This run uses the ASAP7 PDK with modified .lib files. The gates' delay, capacitance and power values were changed, so the results differ from those of the original ASAP7. The other PDK files (.lef, .gds, wire RC) are unchanged.

## config.mk

```make
export PLATFORM = asap7
export DESIGN_NAME = sprite_draw_arbiter
export DESIGN_NICKNAME = d
export VERILOG_FILES = /design/src/rtl/sprite_draw_arbiter.sv
export SDC_FILE = /design/constraint.sdc
export NUM_CORES = 1
export LEC_CHECK = 0
export BC_NLDM_LIB_FILES = /design/modified/asap7sc7p5t_AO_RVT_FF_nldm_211120.lib /design/modified/asap7sc7p5t_INVBUF_RVT_FF_nldm_220122.lib /design/modified/asap7sc7p5t_OA_RVT_FF_nldm_211120.lib /design/modified/asap7sc7p5t_SIMPLE_RVT_FF_nldm_211120.lib /design/modified/asap7sc7p5t_SEQ_RVT_FF_nldm_220123.lib
export BUFFER_PORTS_ARGS = -buffer_cell BUFx2_ASAP7_75t_R
export CORE_MARGIN = 1
export CORE_UTILIZATION = 55
export CORNER = BC
export CTS_BUF_LIST = BUFx4_ASAP7_75t_R BUFx8_ASAP7_75t_R
export DETAILED_ROUTE_END_ITERATION = 10
export GPL_ROUTABILITY_DRIVEN = 0
export PLACE_DENSITY = 0.89
export SLEW_MARGIN = 40
export SYNTH_ARGS = -nofsm -noshare
export SYNTH_HDL_FRONTEND = slang
export SYNTH_SLANG_ARGS = --single-unit
```

## constraint.sdc

```tcl
# times in ps, capacitances in fF
create_clock -name clk -period 223 [get_ports clk]
set_clock_uncertainty 20 [all_clocks]
set_input_delay 11.15 -clock clk [delete_from_list [all_inputs] [get_ports clk]]
set_output_delay 11.15 -clock clk [all_outputs]
set_load 10 [all_outputs]
```

## src/rtl/sprite_draw_arbiter.sv

```systemverilog
// Round-robin arbiter that hands sprite draw slots to controller channels and
// tracks the game start / game-over lifecycle around them.
module sprite_draw_arbiter #(
    parameter int NUM_CH  = 2,
    parameter int STATE_W = 4,
    parameter int TIMEOUT = 1023
) (
    input  logic                        clk,
    input  logic                        resetn,
    input  logic                        go_n,
    input  logic                        collision,
    input  logic [NUM_CH*STATE_W-1:0]   ch_state,
    input  logic [NUM_CH-1:0]           ch_req,
    input  logic                        draw_done,
    output logic [STATE_W-1:0]          cur_state,
    output logic [$clog2(NUM_CH)-1:0]   cur_ch,
    output logic [NUM_CH-1:0]           ch_grant,
    output logic                        draw_valid,
    output logic                        started,
    output logic                        game_over,
    output logic                        draw_timeout
);

    localparam int CH_W = $clog2(NUM_CH);

    typedef enum logic [1:0] {
        IDLE = 2'd0,
        ARB  = 2'd1,
        DRAW = 2'd2,
        OVER = 2'd3
    } state_t;

    state_t              state, state_nxt;
    logic [CH_W-1:0]     ptr, ptr_nxt;
    logic [15:0]         wd_cnt, wd_cnt_nxt;
    logic                coll_lat, coll_lat_nxt;

    logic [STATE_W-1:0]  cur_state_nxt;
    logic [CH_W-1:0]     cur_ch_nxt;
    logic [NUM_CH-1:0]   ch_grant_nxt;
    logic                draw_valid_nxt;
    logic                started_nxt;
    logic                game_over_nxt;
    logic                draw_timeout_nxt;

    logic [STATE_W-1:0]  states [NUM_CH];
    logic                any_req;
    logic [CH_W-1:0]     sel;
    logic [CH_W:0]       sum;
    logic                coll_hit;
    logic                wd_expired;

    for (genvar k = 0; k < NUM_CH; k++) begin : g_unpack
        assign states[k] = ch_state[k*STATE_W +: STATE_W];
    end

    // Scan offsets from highest to lowest so the last hit is the channel
    // nearest to ptr going upward.
    always_comb begin
        any_req = 1'b0;
        sel     = '0;
        sum     = '0;
        for (int i = NUM_CH - 1; i >= 0; i--) begin
            sum = {1'b0, ptr} + (CH_W+1)'(i);
            if (sum >= (CH_W+1)'(NUM_CH)) begin
                sum = sum - (CH_W+1)'(NUM_CH);
            end
            if (ch_req[sum[CH_W-1:0]]) begin
                any_req = 1'b1;
                sel     = sum[CH_W-1:0];
            end
        end
    end

    assign wd_expired = (wd_cnt == 16'(TIMEOUT - 1));
    assign coll_hit   = coll_lat | collision;

    always_comb begin
        state_nxt        = state;
        ptr_nxt          = ptr;
        wd_cnt_nxt       = wd_cnt;
        coll_lat_nxt     = coll_lat;
        cur_state_nxt    = cur_state;
        cur_ch_nxt       = cur_ch;
        ch_grant_nxt     = ch_grant;
        draw_valid_nxt   = draw_valid;
        started_nxt      = started;
        game_over_nxt    = game_over;
        draw_timeout_nxt = 1'b0;

        case (state)
            IDLE: begin
                if (!go_n) begin
                    started_nxt = 1'b1;
                    state_nxt   = ARB;
                end
            end
            ARB: begin
                // A collision here wins over any pending request.
                if (collision) begin
                    game_over_nxt = 1'b1;
                    state_nxt     = OVER;
                end else if (any_req) begin
                    cur_state_nxt  = states[sel];
                    cur_ch_nxt     = sel;
                    ch_grant_nxt   = NUM_CH'(1) << sel;
                    draw_valid_nxt = 1'b1;
                    ptr_nxt        = (sel == CH_W'(NUM_CH - 1)) ? '0 : sel + CH_W'(1);
                    wd_cnt_nxt     = '0;
                    coll_lat_nxt   = 1'b0;
                    state_nxt      = DRAW;
                end
            end
            DRAW: begin
                wd_cnt_nxt   = wd_cnt + 16'd1;
                coll_lat_nxt = coll_hit;
                if (draw_done || wd_expired) begin
                    draw_valid_nxt   = 1'b0;
                    ch_grant_nxt     = '0;
                    draw_timeout_nxt = !draw_done;
                    if (coll_hit) begin
                        game_over_nxt = 1'b1;
                        state_nxt     = OVER;
                    end else begin
                        state_nxt = ARB;
                    end
                end
            end
            OVER: begin
                draw_valid_nxt = 1'b0;
                ch_grant_nxt   = '0;
                game_over_nxt  = 1'b1;
            end
            default: state_nxt = IDLE;
        endcase
    end

    always_ff @(posedge clk) begin
        if (!resetn) begin
            state        <= IDLE;
            ptr          <= '0;
            wd_cnt       <= '0;
            coll_lat     <= 1'b0;
            cur_state    <= '0;
            cur_ch       <= '0;
            ch_grant     <= '0;
            draw_valid   <= 1'b0;
            started      <= 1'b0;
            game_over    <= 1'b0;
            draw_timeout <= 1'b0;
        end else begin
            state        <= state_nxt;
            ptr          <= ptr_nxt;
            wd_cnt       <= wd_cnt_nxt;
            coll_lat     <= coll_lat_nxt;
            cur_state    <= cur_state_nxt;
            cur_ch       <= cur_ch_nxt;
            ch_grant     <= ch_grant_nxt;
            draw_valid   <= draw_valid_nxt;
            started      <= started_nxt;
            game_over    <= game_over_nxt;
            draw_timeout <= draw_timeout_nxt;
        end
    end

endmodule

```

## asap7_excerpts/config.mk

```make
# Some lines of asap7/config.mk
# A value set with ?= is a default, which the design's own settings replace.
export DONT_USE_CELLS          = *x1p*_ASAP7* *xp*_ASAP7*
export DONT_USE_CELLS          += SDF* ICG*
export IO_PLACER_H             ?= M4
export IO_PLACER_V             ?= M5
export PLACE_DENSITY ?= 0.60
export MIN_ROUTING_LAYER       ?= M2
export MIN_CLK_ROUTING_LAYER   ?= M4
export MAX_ROUTING_LAYER       ?= M7
```

## asap7_excerpts/tech.lef

```lef
# Some lines of asap7/lef/asap7_tech_1x_201209.lef
LAYER M2
  TYPE ROUTING ;
  DIRECTION HORIZONTAL ;
  WIDTH 0.018 ;
  PITCH 0.045 0.036 ;
END M2
LAYER M3
  TYPE ROUTING ;
  DIRECTION VERTICAL ;
  PITCH 0.036 ;
  WIDTH 0.018 ;
END M3
LAYER M4
  TYPE ROUTING ;
  DIRECTION HORIZONTAL ;
  PITCH 0.048 ;
  WIDTH 0.024 ;
END M4
LAYER M5
  TYPE ROUTING ;
  DIRECTION VERTICAL ;
  PITCH 0.048 ;
  WIDTH 0.024 ;
END M5
LAYER M6
  TYPE ROUTING ;
  DIRECTION HORIZONTAL ;
  PITCH 0.064 ;
  WIDTH 0.032 ;
END M6
LAYER M7
  TYPE ROUTING ;
  DIRECTION VERTICAL ;
  PITCH 0.064 ;
  WIDTH 0.032 ;
  TYPE ROUTING ;
  DIRECTION VERTICAL ;
END M7
# Some lines of asap7/lef/asap7sc7p5t_28_R_1x_220121a.lef
SITE asap7sc7p5t
  CLASS CORE ;
  SIZE 0.054 BY 0.270 ;
END asap7sc7p5t
```

## asap7_excerpts/setRC.tcl

```tcl
# Some lines of asap7/setRC.tcl
# kohm/um and fF/um, for estimates until the routed wires are extracted.
set_layer_rc -layer M2 -resistance 4.62311E-02 -capacitance 1.84542E-01
set_layer_rc -layer M3 -resistance 3.63251E-02 -capacitance 1.53955E-01
set_layer_rc -layer M4 -resistance 2.03083E-02 -capacitance 1.89434E-01
set_layer_rc -layer M5 -resistance 1.93005E-02 -capacitance 1.71593E-01
set_layer_rc -layer M6 -resistance 1.18619E-02 -capacitance 1.76146E-01
set_layer_rc -layer M7 -resistance 1.25311E-02 -capacitance 1.47030E-01
set_wire_rc -signal -resistance 3.23151E-02 -capacitance 1.73323E-01
set_wire_rc -clock -resistance 5.13971E-02 -capacitance 1.44549E-01
```

## asap7_excerpts/modified/cells.lib

```liberty
/* modified .lib: these are not the original PDK's values */
/* An excerpt, not the whole library; the values are the modified ones that the flow read. It holds,
   for a selection of cell families, the type with the most total area after synthesis of the first
   run. Some cells of the worst setup path after synthesis of the first run are included. Delay
   tables are given for some arcs of that path, cut to the rows and columns near its slews and
   loads. The other tables are samples, cut to their first index points. Units and nominal
   conditions, the same in each file, are given once. Other cells, attributes and tables are
   omitted. */
/* /design/modified/asap7sc7p5t_AO_RVT_FF_nldm_211120.lib (modified) */
library (asap7sc7p5t_AO_RVT_FF_nldm_211120) {
  delay_model : table_lookup;
  capacitive_load_unit (1,ff);
  leakage_power_unit : "1pW";
  time_unit : "1ps";
  voltage_unit : "1V";
  input_threshold_pct_fall : 50;
  input_threshold_pct_rise : 50;
  nom_voltage : 0.77;
  output_threshold_pct_fall : 50;
  output_threshold_pct_rise : 50;
  slew_lower_threshold_pct_fall : 10;
  slew_lower_threshold_pct_rise : 10;
  slew_upper_threshold_pct_fall : 90;
  slew_upper_threshold_pct_rise : 90;
  lu_table_template (delay_template_7x7_x1) {
    variable_1 : input_net_transition;
    variable_2 : total_output_net_capacitance;
  }
  cell (AO21x1_ASAP7_75t_R) {
    area : 0.08748;
    leakage_power () {
      value : 114.821;
    }
    pin (Y) {
      direction : output;
      function : "(A1 * A2) + (B)";
      max_capacitance : 46.08;
      timing () {
        related_pin : "A1";
        timing_sense : positive_unate;
        timing_type : combinational;
        cell_rise (delay_template_7x7_x1) {
          index_1 ("5, 10, 20");
          index_2 ("0.72, 1.44, 2.88");
          values ( \
            "7.26024, 8.5996, 10.9986", \
            "7.7772, 9.11875, 11.5146", \
            "8.63312, 9.9992, 12.4205" \
          );
        }
      }
    }
    pin (A1) {
      direction : input;
      capacitance : 0.886611;
      rise_capacitance : 0.886611;
      fall_capacitance : 0.874584;
    }
    pin (A2) {
      direction : input;
      capacitance : 0.906867;
      rise_capacitance : 0.906867;
      fall_capacitance : 0.906621;
    }
    pin (B) {
      direction : input;
      capacitance : 0.907282;
      rise_capacitance : 0.89635;
      fall_capacitance : 0.907282;
    }
  }
}
/* /design/modified/asap7sc7p5t_INVBUF_RVT_FF_nldm_220122.lib (modified) */
library (asap7sc7p5t_INVBUF_RVT_FF_nldm_211120) {
  lu_table_template (delay_template_7x7_x1) {
    variable_1 : input_net_transition;
    variable_2 : total_output_net_capacitance;
  }
  power_lut_template (power_template_7x7_x1) {
    variable_1 : input_transition_time;
    variable_2 : total_output_net_capacitance;
  }
  cell (BUFx2_ASAP7_75t_R) {
    area : 0.0729;
    leakage_power () {
      value : 126.119;
    }
    pin (Y) {
      direction : output;
      function : "A";
      max_capacitance : 92.16;
    }
    pin (A) {
      direction : input;
      capacitance : 0.600124;
      rise_capacitance : 0.600124;
      fall_capacitance : 0.599774;
    }
  }
  cell (BUFx6f_ASAP7_75t_R) {
    area : 0.1458;
    pin (Y) {
      direction : output;
      function : "A";
      max_capacitance : 184.32;
      timing () {
        related_pin : "A";
        timing_sense : positive_unate;
        timing_type : combinational;
        cell_fall (delay_template_7x7_x1) {
          index_1 ("5, 10, 20");
          index_2 ("2.88, 5.76, 11.52, 23.04");
          values ( \
            "11.079, 12.6283, 15.232, 19.8508", \
            "12.6968, 14.2349, 16.8577, 21.4672", \
            "15.6186, 17.1805, 19.7553, 24.3622" \
          );
        }
      }
    }
    pin (A) {
      direction : input;
      capacitance : 1.38649;
      rise_capacitance : 1.38649;
      fall_capacitance : 1.3828;
    }
  }
  cell (INVx1_ASAP7_75t_R) {
    area : 0.04374;
    leakage_power () {
      value : 55.7737;
    }
    pin (Y) {
      direction : output;
      function : "!A";
      max_capacitance : 46.08;
      timing () {
        related_pin : "A";
        timing_sense : negative_unate;
        timing_type : combinational;
        cell_rise (delay_template_7x7_x1) {
          index_1 ("5, 10");
          index_2 ("0.72, 1.44, 2.88");
          values ( \
            "3.29476, 4.54755, 7.0007", \
            "4.23236, 5.61434, 8.05645" \
          );
        }
      }
      internal_power () {
        related_pin : "A";
        rise_power (power_template_7x7_x1) {
          index_1 ("5, 10");
          index_2 ("0.72, 1.44");
          values ( \
            "0.165481, 0.17043", \
            "0.15933, 0.162308" \
          );
        }
      }
    }
    pin (A) {
      direction : input;
      capacitance : 0.875156;
      rise_capacitance : 0.875108;
      fall_capacitance : 0.875156;
    }
  }
}
/* /design/modified/asap7sc7p5t_OA_RVT_FF_nldm_211120.lib (modified) */
library (asap7sc7p5t_OA_RVT_FF_nldm_211120) {
  lu_table_template (delay_template_7x7_x1) {
    variable_1 : input_net_transition;
    variable_2 : total_output_net_capacitance;
  }
  power_lut_template (power_template_7x7_x1) {
    variable_1 : input_transition_time;
    variable_2 : total_output_net_capacitance;
  }
  cell (OA211x2_ASAP7_75t_R) {
    area : 0.11664;
    pin (Y) {
      direction : output;
      function : "(A1 * B * C) + (A2 * B * C)";
      max_capacitance : 92.16;
      timing () {
        related_pin : "A2";
        timing_sense : positive_unate;
        timing_type : combinational;
        cell_fall (delay_template_7x7_x1) {
          index_1 ("10, 20, 40");
          index_2 ("1.44, 2.88");
          values ( \
            "14.3701, 16.0696", \
            "16.2362, 17.9359", \
            "19.6754, 21.3612" \
          );
        }
      }
    }
    pin (A1) {
      direction : input;
      capacitance : 0.800926;
      rise_capacitance : 0.794226;
      fall_capacitance : 0.800926;
    }
    pin (A2) {
      direction : input;
      capacitance : 0.84422;
      rise_capacitance : 0.843699;
      fall_capacitance : 0.84422;
    }
    pin (B) {
      direction : input;
      capacitance : 0.646785;
      rise_capacitance : 0.646785;
      fall_capacitance : 0.636831;
    }
    pin (C) {
      direction : input;
      capacitance : 0.661946;
      rise_capacitance : 0.661946;
      fall_capacitance : 0.64993;
    }
  }
  cell (OA21x2_ASAP7_75t_R) {
    area : 0.10206;
    leakage_power () {
      value : 177.589;
    }
    pin (Y) {
      direction : output;
      function : "(A1 * B) + (A2 * B)";
      max_capacitance : 92.16;
      timing () {
        related_pin : "A1";
        timing_sense : positive_unate;
        timing_type : combinational;
        cell_fall (delay_template_7x7_x1) {
          index_1 ("5, 10");
          index_2 ("1.44, 2.88");
          values ( \
            "10.3632, 11.8794", \
            "11.0139, 12.527" \
          );
        }
      }
      internal_power () {
        related_pin : "B";
        when : "(!A1 * A2)";
        rise_power (power_template_7x7_x1) {
          index_1 ("5, 10");
          index_2 ("1.44, 2.88, 5.76");
          values ( \
            "0.223311, 0.233645, 0.245161", \
            "0.217243, 0.226891, 0.23902" \
          );
        }
      }
    }
    pin (A1) {
      direction : input;
      capacitance : 0.915168;
      rise_capacitance : 0.902978;
      fall_capacitance : 0.915168;
    }
    pin (A2) {
      direction : input;
      capacitance : 0.959765;
      rise_capacitance : 0.959765;
      fall_capacitance : 0.959663;
    }
    pin (B) {
      direction : input;
      capacitance : 0.941755;
      rise_capacitance : 0.941755;
      fall_capacitance : 0.931293;
    }
  }
}
/* /design/modified/asap7sc7p5t_SIMPLE_RVT_FF_nldm_211120.lib (modified) */
library (asap7sc7p5t_SIMPLE_RVT_FF_nldm_250407) {
  lu_table_template (delay_template_7x7) {
    variable_1 : input_net_transition;
    variable_2 : total_output_net_capacitance;
  }
  cell (AND2x2_ASAP7_75t_R) {
    area : 0.08748;
    cell_leakage_power : 156.276;
    leakage_power () {
      value : 156.276;
    }
    pin (Y) {
      direction : output;
      function : "(A * B)";
      max_capacitance : 92.16;
      timing () {
        related_pin : "A";
        timing_sense : positive_unate;
        timing_type : combinational;
        cell_rise (delay_template_7x7) {
          index_1 ("5, 10, 20");
          index_2 ("1.44, 2.88");
          values ( \
            "11.1414, 13.0492", \
            "11.8851, 13.791", \
            "13.2123, 15.1283" \
          );
        }
      }
    }
    pin (A) {
      direction : input;
      capacitance : 0.582493;
      rise_capacitance : 0.582493;
      fall_capacitance : 0.570863;
    }
    pin (B) {
      direction : input;
      capacitance : 0.594321;
      rise_capacitance : 0.593423;
      fall_capacitance : 0.594321;
    }
  }
  cell (NAND2x1_ASAP7_75t_R) {
    area : 0.08748;
    cell_leakage_power : 121.948;
    leakage_power () {
      value : 121.948;
    }
    pin (Y) {
      direction : output;
      function : "(!A) + (!B)";
      max_capacitance : 46.08;
      timing () {
        related_pin : "A";
        timing_sense : negative_unate;
        timing_type : combinational;
        cell_rise (delay_template_7x7) {
          index_1 ("5, 10");
          index_2 ("0.72, 1.44");
          values ( \
            "7.21209, 9.0742", \
            "8.7364, 10.6096" \
          );
        }
      }
    }
    pin (A) {
      direction : input;
      capacitance : 1.11135;
      rise_capacitance : 1.11135;
      fall_capacitance : 1.07667;
    }
    pin (B) {
      direction : input;
      capacitance : 1.11297;
      rise_capacitance : 1.11131;
      fall_capacitance : 1.11297;
    }
  }
  cell (NOR2x1_ASAP7_75t_R) {
    area : 0.08748;
    cell_leakage_power : 61.4697;
    leakage_power () {
      value : 61.4697;
    }
    pin (Y) {
      direction : output;
      function : "(!A * !B)";
      max_capacitance : 46.08;
      timing () {
        related_pin : "A";
        timing_sense : negative_unate;
        timing_type : combinational;
        cell_rise (delay_template_7x7) {
          index_1 ("5, 10, 20");
          index_2 ("0.72, 1.44");
          values ( \
            "4.05001, 5.1776", \
            "4.77748, 5.94106", \
            "5.7147, 7.10201" \
          );
        }
      }
    }
    pin (A) {
      direction : input;
      capacitance : 1.42717;
      rise_capacitance : 1.3791;
      fall_capacitance : 1.42717;
    }
    pin (B) {
      direction : input;
      capacitance : 1.44649;
      rise_capacitance : 1.44649;
      fall_capacitance : 1.44392;
    }
  }
  cell (OR3x1_ASAP7_75t_R) {
    area : 0.08748;
    cell_leakage_power : 117.219;
    leakage_power () {
      value : 117.219;
    }
    pin (Y) {
      direction : output;
      function : "(A) + (B) + (C)";
      max_capacitance : 46.08;
    }
    pin (A) {
      direction : input;
      capacitance : 0.810582;
      rise_capacitance : 0.810582;
      fall_capacitance : 0.809059;
    }
    pin (B) {
      direction : input;
      capacitance : 0.760352;
      rise_capacitance : 0.74581;
      fall_capacitance : 0.760352;
    }
    pin (C) {
      direction : input;
      capacitance : 0.801372;
      rise_capacitance : 0.785122;
      fall_capacitance : 0.801372;
    }
  }
  cell (OR5x1_ASAP7_75t_R) {
    area : 0.11664;
    pin (Y) {
      direction : output;
      function : "(A) + (B) + (C) + (D) + (E)";
      max_capacitance : 46.08;
      timing () {
        related_pin : "E";
        timing_sense : positive_unate;
        timing_type : combinational;
        cell_fall (delay_template_7x7) {
          index_1 ("5, 10");
          index_2 ("2.88, 5.76, 11.52");
          values ( \
            "26.2911, 31.9017, 41.6248", \
            "26.8446, 32.4509, 42.1744" \
          );
        }
      }
    }
    pin (A) {
      direction : input;
      capacitance : 0.703502;
      rise_capacitance : 0.703502;
      fall_capacitance : 0.701141;
    }
    pin (B) {
      direction : input;
      capacitance : 0.647873;
      rise_capacitance : 0.633744;
      fall_capacitance : 0.647873;
    }
    pin (C) {
      direction : input;
      capacitance : 0.645388;
      rise_capacitance : 0.630573;
      fall_capacitance : 0.645388;
    }
    pin (D) {
      direction : input;
      capacitance : 0.645891;
      rise_capacitance : 0.629926;
      fall_capacitance : 0.645891;
    }
    pin (E) {
      direction : input;
      capacitance : 0.696445;
      rise_capacitance : 0.679463;
      fall_capacitance : 0.696445;
    }
  }
  cell (OR5x2_ASAP7_75t_R) {
    area : 0.13122;
    pin (Y) {
      direction : output;
      function : "(A) + (B) + (C) + (D) + (E)";
      max_capacitance : 92.16;
      timing () {
        related_pin : "D";
        timing_sense : positive_unate;
        timing_type : combinational;
        cell_fall (delay_template_7x7) {
          index_1 ("5, 10, 20");
          index_2 ("2.88, 5.76");
          values ( \
            "27.6096, 31.3871", \
            "28.2495, 32.0252", \
            "29.3341, 33.1129" \
          );
        }
      }
    }
    pin (A) {
      direction : input;
      capacitance : 0.703406;
      rise_capacitance : 0.703406;
      fall_capacitance : 0.701545;
    }
    pin (B) {
      direction : input;
      capacitance : 0.647953;
      rise_capacitance : 0.633858;
      fall_capacitance : 0.647953;
    }
    pin (C) {
      direction : input;
      capacitance : 0.645487;
      rise_capacitance : 0.630535;
      fall_capacitance : 0.645487;
    }
    pin (D) {
      direction : input;
      capacitance : 0.645333;
      rise_capacitance : 0.629453;
      fall_capacitance : 0.645333;
    }
    pin (E) {
      direction : input;
      capacitance : 0.69738;
      rise_capacitance : 0.680586;
      fall_capacitance : 0.69738;
    }
  }
}
/* /design/modified/asap7sc7p5t_SEQ_RVT_FF_nldm_220123.lib (modified) */
library (asap7sc7p5t_SEQ_RVT_FF_nldm_220123) {
  lu_table_template (delay_template_7x7) {
    variable_1 : input_net_transition;
    variable_2 : total_output_net_capacitance;
  }
  power_lut_template (passive_power_template_7x1) {
    variable_1 : input_transition_time;
  }
  cell (DFFHQNx1_ASAP7_75t_R) {
    area : 0.2916;
    leakage_power () {
      value : 168.782;
    }
    pin (QN) {
      direction : output;
      function : "IQN";
      max_capacitance : 46.08;
      timing () {
        related_pin : "CLK";
        timing_sense : non_unate;
        timing_type : rising_edge;
        cell_fall (delay_template_7x7) {
          index_1 ("5, 10");
          index_2 ("0.72, 1.44");
          values ( \
            "18.0438, 20.0418", \
            "18.8978, 20.8976" \
          );
        }
      }
    }
    pin (CLK) {
      direction : input;
      capacitance : 0.51679;
      rise_capacitance : 0.512275;
      fall_capacitance : 0.51679;
      internal_power () {
        when : "(!D * !QN)";
        fall_power (passive_power_template_7x1) {
          index_1 ("5, 10, 20");
          values ( \
            "0.70074, 0.695084, 0.69005" \
          );
        }
      }
    }
    pin (D) {
      direction : input;
      capacitance : 0.615136;
      rise_capacitance : 0.615136;
      fall_capacitance : 0.613063;
    }
    ff (IQN,IQNN) {
      clocked_on : "CLK";
      next_state : "!D";
    }
  }
}
```

The following results are with the modified .lib, not the original.
# After elaboration in Yosys (flattened, before gate mapping)
# Index checks and enable logic that the tools add are counted.
# totals
memories	0
output_inout_bits	11
in_bits	15
latchBits	0
ramBits	0
mem_bits_ro	0
ff_bits	31
# classes
reduce_logical	13
n_shift	1
addsub	5
n_mul	0
n_lt_le_gt_ge	5
n_bitwise	4
div_mod_pow	0
n_mux	38
n_eq_ne	11
# ops
op	n
$mux W16	2
$pmux W16 S2	1
$mux W1	19
$add A16 B1 Y16 const B	1
$eq A16 B10 Y1 const B	1
$mux W2	8
$mux W4	3
$ne A2 B2 Y1 const B	6
$pmux W2 S3	2
$reduce_and A4 Y1	3
$reduce_and A3 Y1	3
$pmux W1 S3	2
$reduce_bool A3 Y1	2
$eq A2 B2 Y1 const B	2
$ge A2 B2 Y1 const B	2
$lt A1 B2 Y1 const B	2
$ne A3 B3 Y1 const B	1
$add A1 B1 Y2 const B	1
$eq A2 B1 Y1 const B	1
$ge A1 B2 Y1 const B	1
$logic_not A2 Y1	1
$not A1 Y1	2
$not A1 Y2	1
$pmux W1 S2	1
8 further kinds	9

# Longest topological paths before layout
# Gate-level depths: netlist of the first run.
# logic_depth
word_depth	11
mapped_depth	7
mapped_depth_nobuf	5

# Worst setup path after synthesis of the first run
# OpenSTA, ideal clock, no wires.
# synth_timing
path_type	register to register
start	reg wd_cnt[0]
end	reg wd_cnt[15]
path_buffers	2
period_less_slack_ps	170.4
path_stages_with_launch	8
setup_slack_ps	52.6
arrival_ps	147.9
setup_ps	2.5
cell_sequence	DFFHQNx1 BUFx6f OR5x1 OR3x1 BUFx6f OR5x2 OA211x2 OA21x2
# synth_between
elab_chain_len	2
# synth_lines
element	line	text
from (decl)	35	logic [15:0] wd_cnt, wd_cnt_nxt;
from (signal assigned)	154	wd_cnt <= wd_cnt_nxt;
$add A16 B1 Y16	115	wd_cnt_nxt = wd_cnt + 16'd1;
$pmux W16 S2	91	case (state)
# No other way between the ends.
# A chain may end at the register's enable or synchronous reset.

# Worst setup path in the final report of the first run
# Ends and elaborated chain as after synthesis.

# Use of the excerpt's cells after synthesis of the first run
# synth_cell_usage
cell	n	total_area_um2
DFFHQNx1	31	9.040
OA21x2	19	1.939
INVx1	33	1.443
OA211x2	11	1.283
AO21x1	14	1.225
AND2x2	12	1.050
NAND2x1	11	0.962
BUFx2	11	0.802
OR3x1	9	0.787
NOR2x1	8	0.700
OR5x1	3	0.350
BUFx6f	2	0.292
OR5x2	1	0.131
other types (12)	43	4.797
all cells	208	24.801

# Slew, load and delay along the worst setup path after synthesis of the first run
# OpenSTA, ideal clock, no wires.
# synth_path_start
path_type	register to register
launch_clock_arrival_ps	0.0
# synth_arcs
cell	arc	edge_in_out	in_slew_ps	fanout	load_fF	arc_delay_ps	t_out_ps
DFFHQNx1	CLK to QN	rise to fall	0.0	1	1.38	19.0	19.0
BUFx6f	A to Y	fall to fall	9.5	8	5.99	14.2	33.2
OR5x1	E to Y	fall to fall	8.1	4	4.09	29.0	62.2
OR3x1	C to Y	fall to fall	18.7	1	1.38	16.1	78.3
BUFx6f	A to Y	fall to fall	7.9	8	8.04	14.6	92.9
OR5x2	D to Y	fall to fall	9.7	4	4.72	30.6	123.5
OA211x2	A2 to Y	fall to fall	15.1	1	0.92	14.7	138.2
OA21x2	A1 to Y	fall to fall	6.1	1	0.61	9.6	147.9
# synth_path_end
arrival_ps	147.9
required_time_ps	200.5
setup_slack_ps	52.6

The following results are with the modified .lib, not the original.
==> metrics.md, run 1 <==
| Metric | Value |
|---|---|
| Outcome | `finished, final reports clean` |
| Commonest cells after routing, fill and taps aside | `61 x BUFx2, 33 x INVx1, 31 x DFFHQNx1` |
| Largest net degree at the start of global routing | `22` |
| Slew HR | `a little over two thirds` |
| Fraction of layout cells with a size suffix above 1 | `43.6%` |
| DRT antenna net count | `0` |
| Ranking of synthesized cells by area | `DFFHQNx1 36%, OA21x2 7.8%, INVx1 5.8%` |
| Crit Path Class | `flop to flop` |
| Setup TNS | `0 ps` |
| Pleak | `between 20 and 30 nW` |
| Commonest non-fill, non-tap cell in the layout | `BUFx2` |
| Post-synthesis adder-cell area fraction | `0%` |
| Clock Tree Root | `BUFx4` |
| Post-synthesis net count | `around 220` |
| Fillers | `190` |
| Post-Syn Instances | `approximately 210` |
| Clock edge transition at the registers on the reported setup and hold paths | `around 14 ps` |
| Synthesis-stage register bit count | `31` |
| H-tree depth | `2` |
| Row count | `24` |
| Count of cells resized by post-cts repair | `0` |
| Tmin final | `between 150 and 200 ps` |
| Final worst slack | `approximately 50 ps` |
| Max IR drop VDD | `4.47 mV` |
| Compound-gate portion of the synthesized area | `roughly a quarter` |
| Die width | `a little under 9 um` |
| Sequential share of the synthesized area | `between 30% and 40%` |
| M2 WL | `approximately 190 um` |
| Final hold violation count | `0` |
| Multi-input logic area | `around 13 sq um` |
| Main combinational cell family by area after synthesis | `simple AND/OR/NAND/NOR gates` |
| Core ar. | `between 40 and 50 sq um` |
| YS warnings | `1` |
| Global router's overall resource usage | `8.22%` |
| DR WL M3 | `237 um` |
| CP Cell Sequence | `OR5x1, OR3x1, OR5x2, OA211x2, OA21x2` |
| Max Clk Rate | `about 5.8 GHz` |
| Simple-Gate Fraction of Synth Area | `between 20% and 30%` |
| CP Buf/Inv Count | `0` |
| Final Max Slew Viols | `0` |
| Flop-to-flop setup slack | `roughly 50 ps` |
| Hpwl dp | `~320 um` |
| FF+latch area | `between 9 and 10 sq um` |
| Final setup viols | `0` |
| Worst-margin pin slew | `94.9 ps` |
| Synth-to-layout area growth | `22.3%` |
| WL/cell | `1.58 um` |
| DRT Wirelength | `approximately 490 um` |
| Syn_area_per_cell | `approximately 0.12 sq um` |
| Die area | `roughly 76 sq um` |
| I/O Buffers | `25` |
| Initial DRC count | `33` |
| Period utilization | `between 70 and 80%` |
| Setup crit start kind | `flop` |
| CP max stage cell | `OR5x2` |
| Num ports | `26` |
| Synth cell types | `25` |
| Number of setup buffers added after CTS | `0` |
| M4 WL post-DR | `between 40 and 50 um` |
| Synthesized area | `24.8 sq um` |
| Worst EP required | `239 ps` |
| Initial core utilization | `slightly below 60%` |
| Clk sinks | `31` |
| Global-route wire length before repair | `a little over 800 um` |
| RSZ-0062 raised after global routing | `false` |
| Grt total ovfl | `0` |
| CTS tree | `done` |
| Cts bufs inserted | `5` |
| CTS Buffer Depth | `2` |
| DRC viols | `0` |
| Crit path arrival time | `about 190 ps` |
| DP Area | `~27 sq um` |
| Initial DRT Pass Iterations | `3` |
| Crit-path max FO | `8` |
| Vias in the first global route | `about 1900` |
| Vias post-DR | `~2100` |
| DP Worst Slack | `around 53 ps` |
| Final instance area | `slightly above 30 sq um` |
| Top cell type by total area after synthesis | `DFFHQNx1` |
| Nets@finish | `roughly 280` |
| Worst Setup End Kind | `flop` |
| Worst min-delay path class | `primary input to flop` |
| # Max-Cap Violations | `0` |
| CTS Hold Bufs | `36` |
| Pwr/cell area | `17700 nW/um^2` |
| XOR/XNOR Fraction of Synth Area | `0%` |
| Slowest stage delay, CP | `between 30 and 40 ps` |
| Number of diodes | `0` |
| Kind of cell adding the most delay to the critical path | `simple AND/OR/NAND/NOR gates` |
| Chip height | `just under 9 um` |
| Later-pin clock latency in the skew report | `39 ps` |
| Yosys top cell area share | `36.4%` |
| DR vias/cell | `about 6.7` |
## per-layer routing
layer  track usage [%]  up-vias  part of all wire [%]
M2                18.5     1108                    38
M3                15.8      129                    48
M6                   0        0                     0
M5                3.20        0                   4.5
M4                2.57       24                   9.3
M7                   0        -                     0
M1                   -      827                     -
## Yosys cell counts
cell      number
AND5x1         2
INVx1         33
AND3x1         9
AO21x1        14
NAND2x1       11
BUFx6f         2
AO32x1         4
AND2x2        12
BUFx3          1
DFFHQNx1      31
OR5x2          1
AOI21x1        6
OA211x2       11
NOR3x1         3
OR3x1          9
OR2x2          2
AND4x1         4
OR5x1          3
AOI211x1       2
OA21x2        19
OAI22x1        1
OAI21x1        3
OR4x1          6
BUFx2         11
NOR2x1         8
## logic make-up after synthesis
kind of cell    count (synthesis)
compound gates                 60
buf+inv                        47
flops                          31
simple gates                   70
## stage by stage
step | utilization (%) | cells | hold WS [ps] | total power, W
finish | 70.5 | 312 | 2.58 | 0.000538
global route | 70.5 | 312 | 2.58 | 0.000549
CTS | 70.5 | 312 | 2.31 | 0.000535
detailed placement | 62.6 | 268 | 5.24 | 0.000384
global placement | 62.6 | 268 | 4.74 | 0.000383
floorplan | - | 208 | -4.66 | 0.000368
## layout make-up
type	count	area share, %
sequential	31	29.8
clock inverter	1	0.192
timing repair buffer	62	15.0
multi-input combinational	130	43.3
inverter	33	4.76
tap	48	4.62
clock buffer	7	2.36
## path summary, 6_finish.rpt
path,start,to,cells after the start
max,wd_cnt[0],wd_cnt[15],5
min,draw_done,draw_timeout,6
max reg2reg,wd_cnt[0],wd_cnt[15],5
min reg2reg,ch_grant[0],ch_grant[0],3
## power breakdown
| group | switching (W) | total [W] | internal [W] | leakage [nW] |
|---|---|---|---|---|
| Sequential | 0.0000129 | 0.000233 | 0.000220 | 5.70 |
| Clock | 0.0000726 | 0.000143 | 0.0000702 | 0.828 |
| Combinational | 0.0000948 | 0.000162 | 0.0000673 | 19.7 |
## registers in the layout, indices dropped and copies added (netlist names)
name,cells
cur_ch,1
draw_valid,1
ch_grant,2
ptr,1
cur_state,4
game_over,1
started,1
wd_cnt,16
coll_lat,1
draw_timeout,1
state,2
## worst min-delay path: stages
cell,delay [ps]
BUFx2,9
BUFx2,11
BUFx2,13
INVx1,3
BUFx2,11
AND4x1,8
Note: power is estimated with default switching activity, not from simulation.
==> run 2: changes to the inputs <==
==> constraint.sdc (replaced) <==
# times in ps, capacitances in fF
create_clock -name clk -period 170 [get_ports clk]
set_clock_uncertainty 20 [all_clocks]
set_input_delay 8.5 -clock clk [delete_from_list [all_inputs] [get_ports clk]]
set_output_delay 8.5 -clock clk [all_outputs]
set_load 10 [all_outputs]
The following results are with the modified .lib, not the original.
==> metrics.md, run 2 (synthesized netlist as in run 1, its figures left out) <==
| Metric | Value |
|---|---|
| Outcome | `finished, final reports clean` |
| Vias post-DR | `2199 (+5.3%)` |
| Pwr/cell area | `23700 nW/um^2 (+34%)` |
| Max reg flops | `16 (unchanged)` |
| Chip height | `8.72 um (unchanged)` |
| Worst EP required | `185 ps (-54 ps)` |
| Tmin final | `158 ps (-15.0 ps)` |
| WL/cell | `1.79 um (+13%)` |
| Fillers | `206 (+8.4%)` |
| I/O Buffers | `25 (unchanged)` |
| Hold_ws | `1.38 ps (-1.20 ps)` |
| Crit Path Class | `flop to flop` |
| Vias in the first global route | `2142 (+14%)` |
| Period utilization | `93.2% (+15 points)` |
| Largest net degree at the start of global routing | `14 (-36%)` |
| Regs by FF count | `wd_cnt: 16 flops, cur_state: 4 flops` |
| CTS Buffer Depth | `2 (unchanged)` |
| Flop-to-flop setup slack | `12 ps (-38 ps)` |
| Uppermost layer routed | `M5` |
| DR vias/cell | `6.68 (-0.13%)` |
| Die area | `76.0 sq um (unchanged)` |
| Num ports | `26 (unchanged)` |
| DR WL M3 | `321 um (+35%)` |
| # Max-Cap Violations | `0 (unchanged)` |
| Max IR drop VDD | `5.57 mV (+25%)` |
| Number of diodes | `0 (unchanged)` |
| M2 WL | `189 um (+1.1%)` |
| Final setup viols | `0 (unchanged)` |
| Initial core utilization | `57.6% (unchanged)` |
| Setup crit start kind | `flop` |
| Fraction of layout cells with a size suffix above 1 | `47.0% (+3.4 points)` |
| Final hold violation count | `0 (unchanged)` |
| Reg2reg start | `state[1]` |
| DRT Wirelength | `590 um (+20%)` |
| Die width | `8.72 um (unchanged)` |
| Crit path arrival time | `173 ps (-16 ps)` |
| DRC viols | `0 (unchanged)` |
| Worst Setup End Kind | `flop` |
| Crit-path max FO | `11 (+3)` |
| Initial DRT Pass Iterations | `4 (+1)` |
| Global-route wire length before repair | `952 um (+16%)` |
| Critical path endpoint | `cur_state[0]` |
| Worst min-delay path class | `primary input to flop` |
| Later-pin clock latency in the skew report | `39 ps (about the same)` |
| Cts bufs inserted | `5 (unchanged)` |
| RSZ-0062 raised after global routing | `false` |
| Core ar. | `43.0 sq um (unchanged)` |
| Final Max Slew Viols | `0 (unchanged)` |
| Row count | `24 (unchanged)` |
| Clock edge transition at the registers on the reported setup and hold paths | `14 ps (about the same)` |
| Commonest non-fill, non-tap cell in the layout | `BUFx2` |
| Nets@finish | `295 (+6.1%)` |
| Grt total ovfl | `0 (unchanged)` |
| Synth-to-layout area growth | `28.9%` |
| H-tree depth | `2 (unchanged)` |
| FF-to-FF path depth | `6 (+1)` |
| Count of cells resized by post-cts repair | `0 (unchanged)` |
| Commonest cells after routing, fill and taps aside | `64 x BUFx2, 33 x INVx1, 31 x DFFHQNx1` |
| Critical Path Start | `state[1]` |
| Slew HR | `84.7% (+14 points)` |
| Max Clk Rate | `6.31 GHz (+9.5%)` |
| Setup TNS | `0 ps (unchanged)` |
| Initial DRC count | `24 (-27%)` |
| DRT antenna net count | `0 (unchanged)` |
| Pleak | `29.6 nW (+13%)` |
| Total power | `0.000758 W (+41%)` |
| Worst-margin pin slew | `48.9 ps (-46.0 ps)` |
| Clk sinks | `31 (unchanged)` |
| CTS tree | `done` |
| Largest reg by FF count | `wd_cnt` |
| Crit Reg-Reg Endpoint | `cur_state[0]` |
| M4 WL post-DR | `56 um (+22%)` |
| Global router's overall resource usage | `9.86% (+1.6 points)` |
| Clock Tree Root | `BUFx4` |
| Hpwl dp | `370 um (+16%)` |
run 2: cell types whose count changed in the layout (fill, tap and decap cells not counted), sizes merged:
| cell | delta |
|---|---|
| BUF | +18 |
| INV | -1 |
run 2: power breakdown:
part	internal (W)	leakage [nW]	switching (W)
clock	0.000126	1.10	0.0000969
sequential	0.000288	5.70	0.0000139
combinational	0.0000979	22.8	0.000135
run 2: worst min-delay path by stage:
stage	startpoint	end	slack, ps	depth (start not counted)
3_5_place_dp	ch_grant[0]	ch_grant[0]	6	3
3_3_place_gp	game_over	game_over	4	2
4_1_cts	ch_req[0]	state[1]	0.02	6
5_1_grt	ch_req[0]	state[1]	0.7	6
6_report	ch_req[0]	state[1]	1	6
2_1_floorplan	draw_done	draw_timeout	-7	2
run 2: metal layers:
metal	GRT usage, %	vias up
M5	3.31	0
M7	0	-
M3	21.9	168
M6	0	0
M1	-	861
M2	19.5	1141
M4	2.68	29
run 2: critical path: stages, from the launching register on:
cell	delay [ps]
DFFHQNx1	23
INVx1	16
OR4x1	36
BUFx3	25
NAND2x1	9
OA211x2	12
BUFx2	11
run 2: repair_timing:
item | in CTS | in global routing
hold endpoints to repair | 20 | 0
hold buffers | 39 | 0
setup buffers | 0 | 0
run 2: area by class of cell:
cell class | count | area, sq um | share of cell area [%]
sequential | 31 | 9.04 | 28.3
multi-input combinational | 130 | 13.1 | 41.1
clock buffer | 8 | 0.962 | 3.01
inverter | 33 | 1.44 | 4.52
timing repair buffer | 79 | 5.98 | 18.7
tap | 48 | 1.40 | 4.38
run 2: through the flow:
step / utilization, % / area (sq um) / cells / worst slack (ps)
2_1_floorplan: - / 24.9 / 208 / 0.395
5_1_grt: 74.3 / 32.0 / 329 / 9.19
4_1_cts: 74.3 / 32.0 / 329 / 14.1
3_5_place_dp: 65.4 / 28.2 / 282 / 20.0
6_report: 74.3 / 32.0 / 329 / 11.6
3_3_place_gp: 65.4 / 28.2 / 282 / 21.2
==> run 3: changes to the inputs <==
--- a/config.mk
+++ b/config.mk
@@ -6,7 +6,8 @@
 export NUM_CORES = 1
 export LEC_CHECK = 0
 export BC_NLDM_LIB_FILES = /design/modified/asap7sc7p5t_AO_RVT_FF_nldm_211120.lib /design/modified/asap7sc7p5t_INVBUF_RVT_FF_nldm_220122.lib /design/modified/asap7sc7p5t_OA_RVT_FF_nldm_211120.lib /design/modified/asap7sc7p5t_SIMPLE_RVT_FF_nldm_211120.lib /design/modified/asap7sc7p5t_SEQ_RVT_FF_nldm_220123.lib
-export BUFFER_PORTS_ARGS = -buffer_cell BUFx2_ASAP7_75t_R
+export BUFFER_PORTS_ARGS = -buffer_cell BUFx4_ASAP7_75t_R
+export CAP_MARGIN = 20
 export CORE_MARGIN = 1
 export CORE_UTILIZATION = 55
 export CORNER = BC
The following results are with the modified .lib, not the original.
==> metrics.md, run 3 (synthesized netlist as in run 1, its figures left out) <==
| Metric | Value |
|---|---|
| Final hold violation count | `0 (unchanged)` |
| Worst EP required | `183 ps (about the same)` |
| Hpwl dp | `347 um (-6.2%)` |
| I/O Buffers | `25 (unchanged)` |
| Die width | `8.72 um (unchanged)` |
| DR vias/cell | `6.66 (-0.30%)` |
| Regs by FF count | `wd_cnt: 16 flops, cur_state: 4 flops` |
| Worst-margin pin slew | `56.1 ps (+7.16 ps)` |
| CTS Buffer Depth | `2 (unchanged)` |
| Crit Path Class | `flop to flop` |
| Kind of cell adding the most delay to the critical path | `simple AND/OR/NAND/NOR gates` |
| Final instance area | `31.9 sq um (-0.27%)` |
| CP max stage cell | `DFFHQNx1` |
| Crit-path max FO | `7 (-4)` |
| # Max-Cap Violations | `0 (unchanged)` |
| Setup TNS | `0 ps (unchanged)` |
| Largest reg by FF count | `wd_cnt` |
| Fraction of layout cells with a size suffix above 1 | `45.4% (-1.6 points)` |
| Number of diodes | `0 (unchanged)` |
| Initial core utilization | `57.6% (unchanged)` |
| Cts bufs inserted | `5 (unchanged)` |
| Core ar. | `43.0 sq um (unchanged)` |
| Global-route wire length before repair | `894 um (-6.1%)` |
| Max reg flops | `16 (unchanged)` |
| DP Cell Count | `275 (-2.5%)` |
| Pwr/cell area | `22800 nW/um^2 (-3.8%)` |
| H-tree depth | `2 (unchanged)` |
| DP Area | `28.3 sq um (+0.62%)` |
| Worst min-delay path class | `primary input to flop` |
| Slowest stage delay, CP | `28 ps (-8 ps)` |
| CTS tree | `done` |
| Pleak | `29.5 nW (-0.60%)` |
| DRC viols | `0 (unchanged)` |
| Clock Tree Root | `BUFx4` |
| Die area | `76.0 sq um (unchanged)` |
| Outcome | `finished, final reports clean` |
| Synth-to-layout area growth | `28.5%` |
| Crit path arrival time | `179 ps (+6 ps)` |
| Nets@finish | `287 (-2.7%)` |
| Largest net degree at the start of global routing | `21 (+7)` |
| CP Buf/Inv Count | `1 (-2)` |
| RSZ-0062 raised after global routing | `false` |
| Later-pin clock latency in the skew report | `39 ps (about the same)` |
| Global router's overall resource usage | `9.20% (-0.67 points)` |
| Chip height | `8.72 um (unchanged)` |
| Num ports | `26 (unchanged)` |
| Max IR drop VDD | `5.86 mV (+5.3%)` |
| Max Clk Rate | `6.04 GHz (-4.3%)` |
| Initial DRT Pass Iterations | `3 (-1)` |
| WL/cell | `1.71 um (-4.6%)` |
| Vias in the first global route | `1979 (-7.6%)` |
| Commonest cells after routing, fill and taps aside | `38 x BUFx2, 33 x INVx1, 32 x BUFx4` |
| Clock edge transition at the registers on the reported setup and hold paths | `15 ps (about the same)` |
| Commonest non-fill, non-tap cell in the layout | `BUFx2` |
| Non-filler cells, final | `321 (-2.4%)` |
| Final Max Slew Viols | `0 (unchanged)` |
| Period utilization | `97.4% (+4.2 points)` |
| Setup crit start kind | `flop` |
| DRT Wirelength | `549 um (-6.9%)` |
| Worst Setup End Kind | `flop` |
| Grt total ovfl | `0 (unchanged)` |
| Number of setup buffers added after CTS | `0 (unchanged)` |
| Tmin final | `166 ps (+7.20 ps)` |
| Slew HR | `82.5% (-2.2 points)` |
| DRT antenna net count | `0 (unchanged)` |
| Count of cells resized by post-cts repair | `0 (unchanged)` |
| Row count | `24 (unchanged)` |
| Final setup viols | `0 (unchanged)` |
| Clk sinks | `31 (unchanged)` |
| Vias post-DR | `2139 (-2.7%)` |
| Initial DRC count | `46 (+92%)` |
| CP Cell Sequence | `AND4x1, AND5x1, AOI211x1, OR4x1, BUFx2, AOI21x1` |
| Fillers | `193 (-6.3%)` |
-- run 3: path summary, 6_finish.rpt --
path         slack (ps)       start  cells after the start          end
max                   4  wd_cnt[12]                      6  ch_grant[0]
min                   3   ch_req[0]                      6     state[1]
max reg2reg           4  wd_cnt[12]                      6  ch_grant[0]
min reg2reg           6   game_over                      2    game_over
-- run 3: through the flow --
stage          power, W  setup slack (ps)  hold slack, ps  util [%]
5_1_grt        0.000742              2.09            3.48      74.1
3_5_place_dp   0.000519              14.8            4.77      65.8
4_1_cts        0.000722              5.38            2.48      74.1
6_report       0.000727              4.41            2.85      74.1
3_3_place_gp   0.000518              16.5            4.44      65.8
2_1_floorplan  0.000482             0.395           -7.31         -
-- run 3: report_power, final --
group | switching, W | internal, W
Combinational | 0.000132 | 0.000104
Clock | 0.0000971 | 0.0000921
Sequential | 0.0000132 | 0.000288
Total | 0.000243 | 0.000485
-- run 3: metal layers --
| layer | wire length, um | GRT usage [%] | share of wire [%] | up-vias |
|---|---|---|---|---|
| M3 | 282 | 19.4 | 51 | 139 |
| M7 | 0 | 0 | 0 | - |
| M5 | 25 | 3.14 | 4.6 | 0 |
| M2 | 187 | 18.9 | 34 | 1126 |
| M4 | 53 | 3.00 | 9.7 | 29 |
| M6 | 0 | 0 | 0 | 0 |
| M1 | - | - | - | 845 |
-- run 3: repair_timing --
action | 4_1_cts | 5_1_grt
endpoints found under the hold margin | 31 | 0
hold buffers | 38 | 0
endpoints found under the setup margin | 0 | 0
-- run 3: worst register-to-register path: stages (launching register included) --
cell and delay (ps):
DFFHQNx1 28, AND4x1 18, AND5x1 26, AOI211x1 27, OR4x1 23, BUFx2 14, AOI21x1 5
-- run 3: final cells by class --
type	count	area [sq um]	area share, %
Tap cell	48	1.40	4.39
Clock inverter	1	0.0583	0.183
Sequential cell	31	9.04	28.4
Clock buffer	7	0.714	2.24
Multi-Input combinational cell	130	13.1	41.2
Timing Repair Buffer	71	6.08	19.1
Inverter	33	1.44	4.53
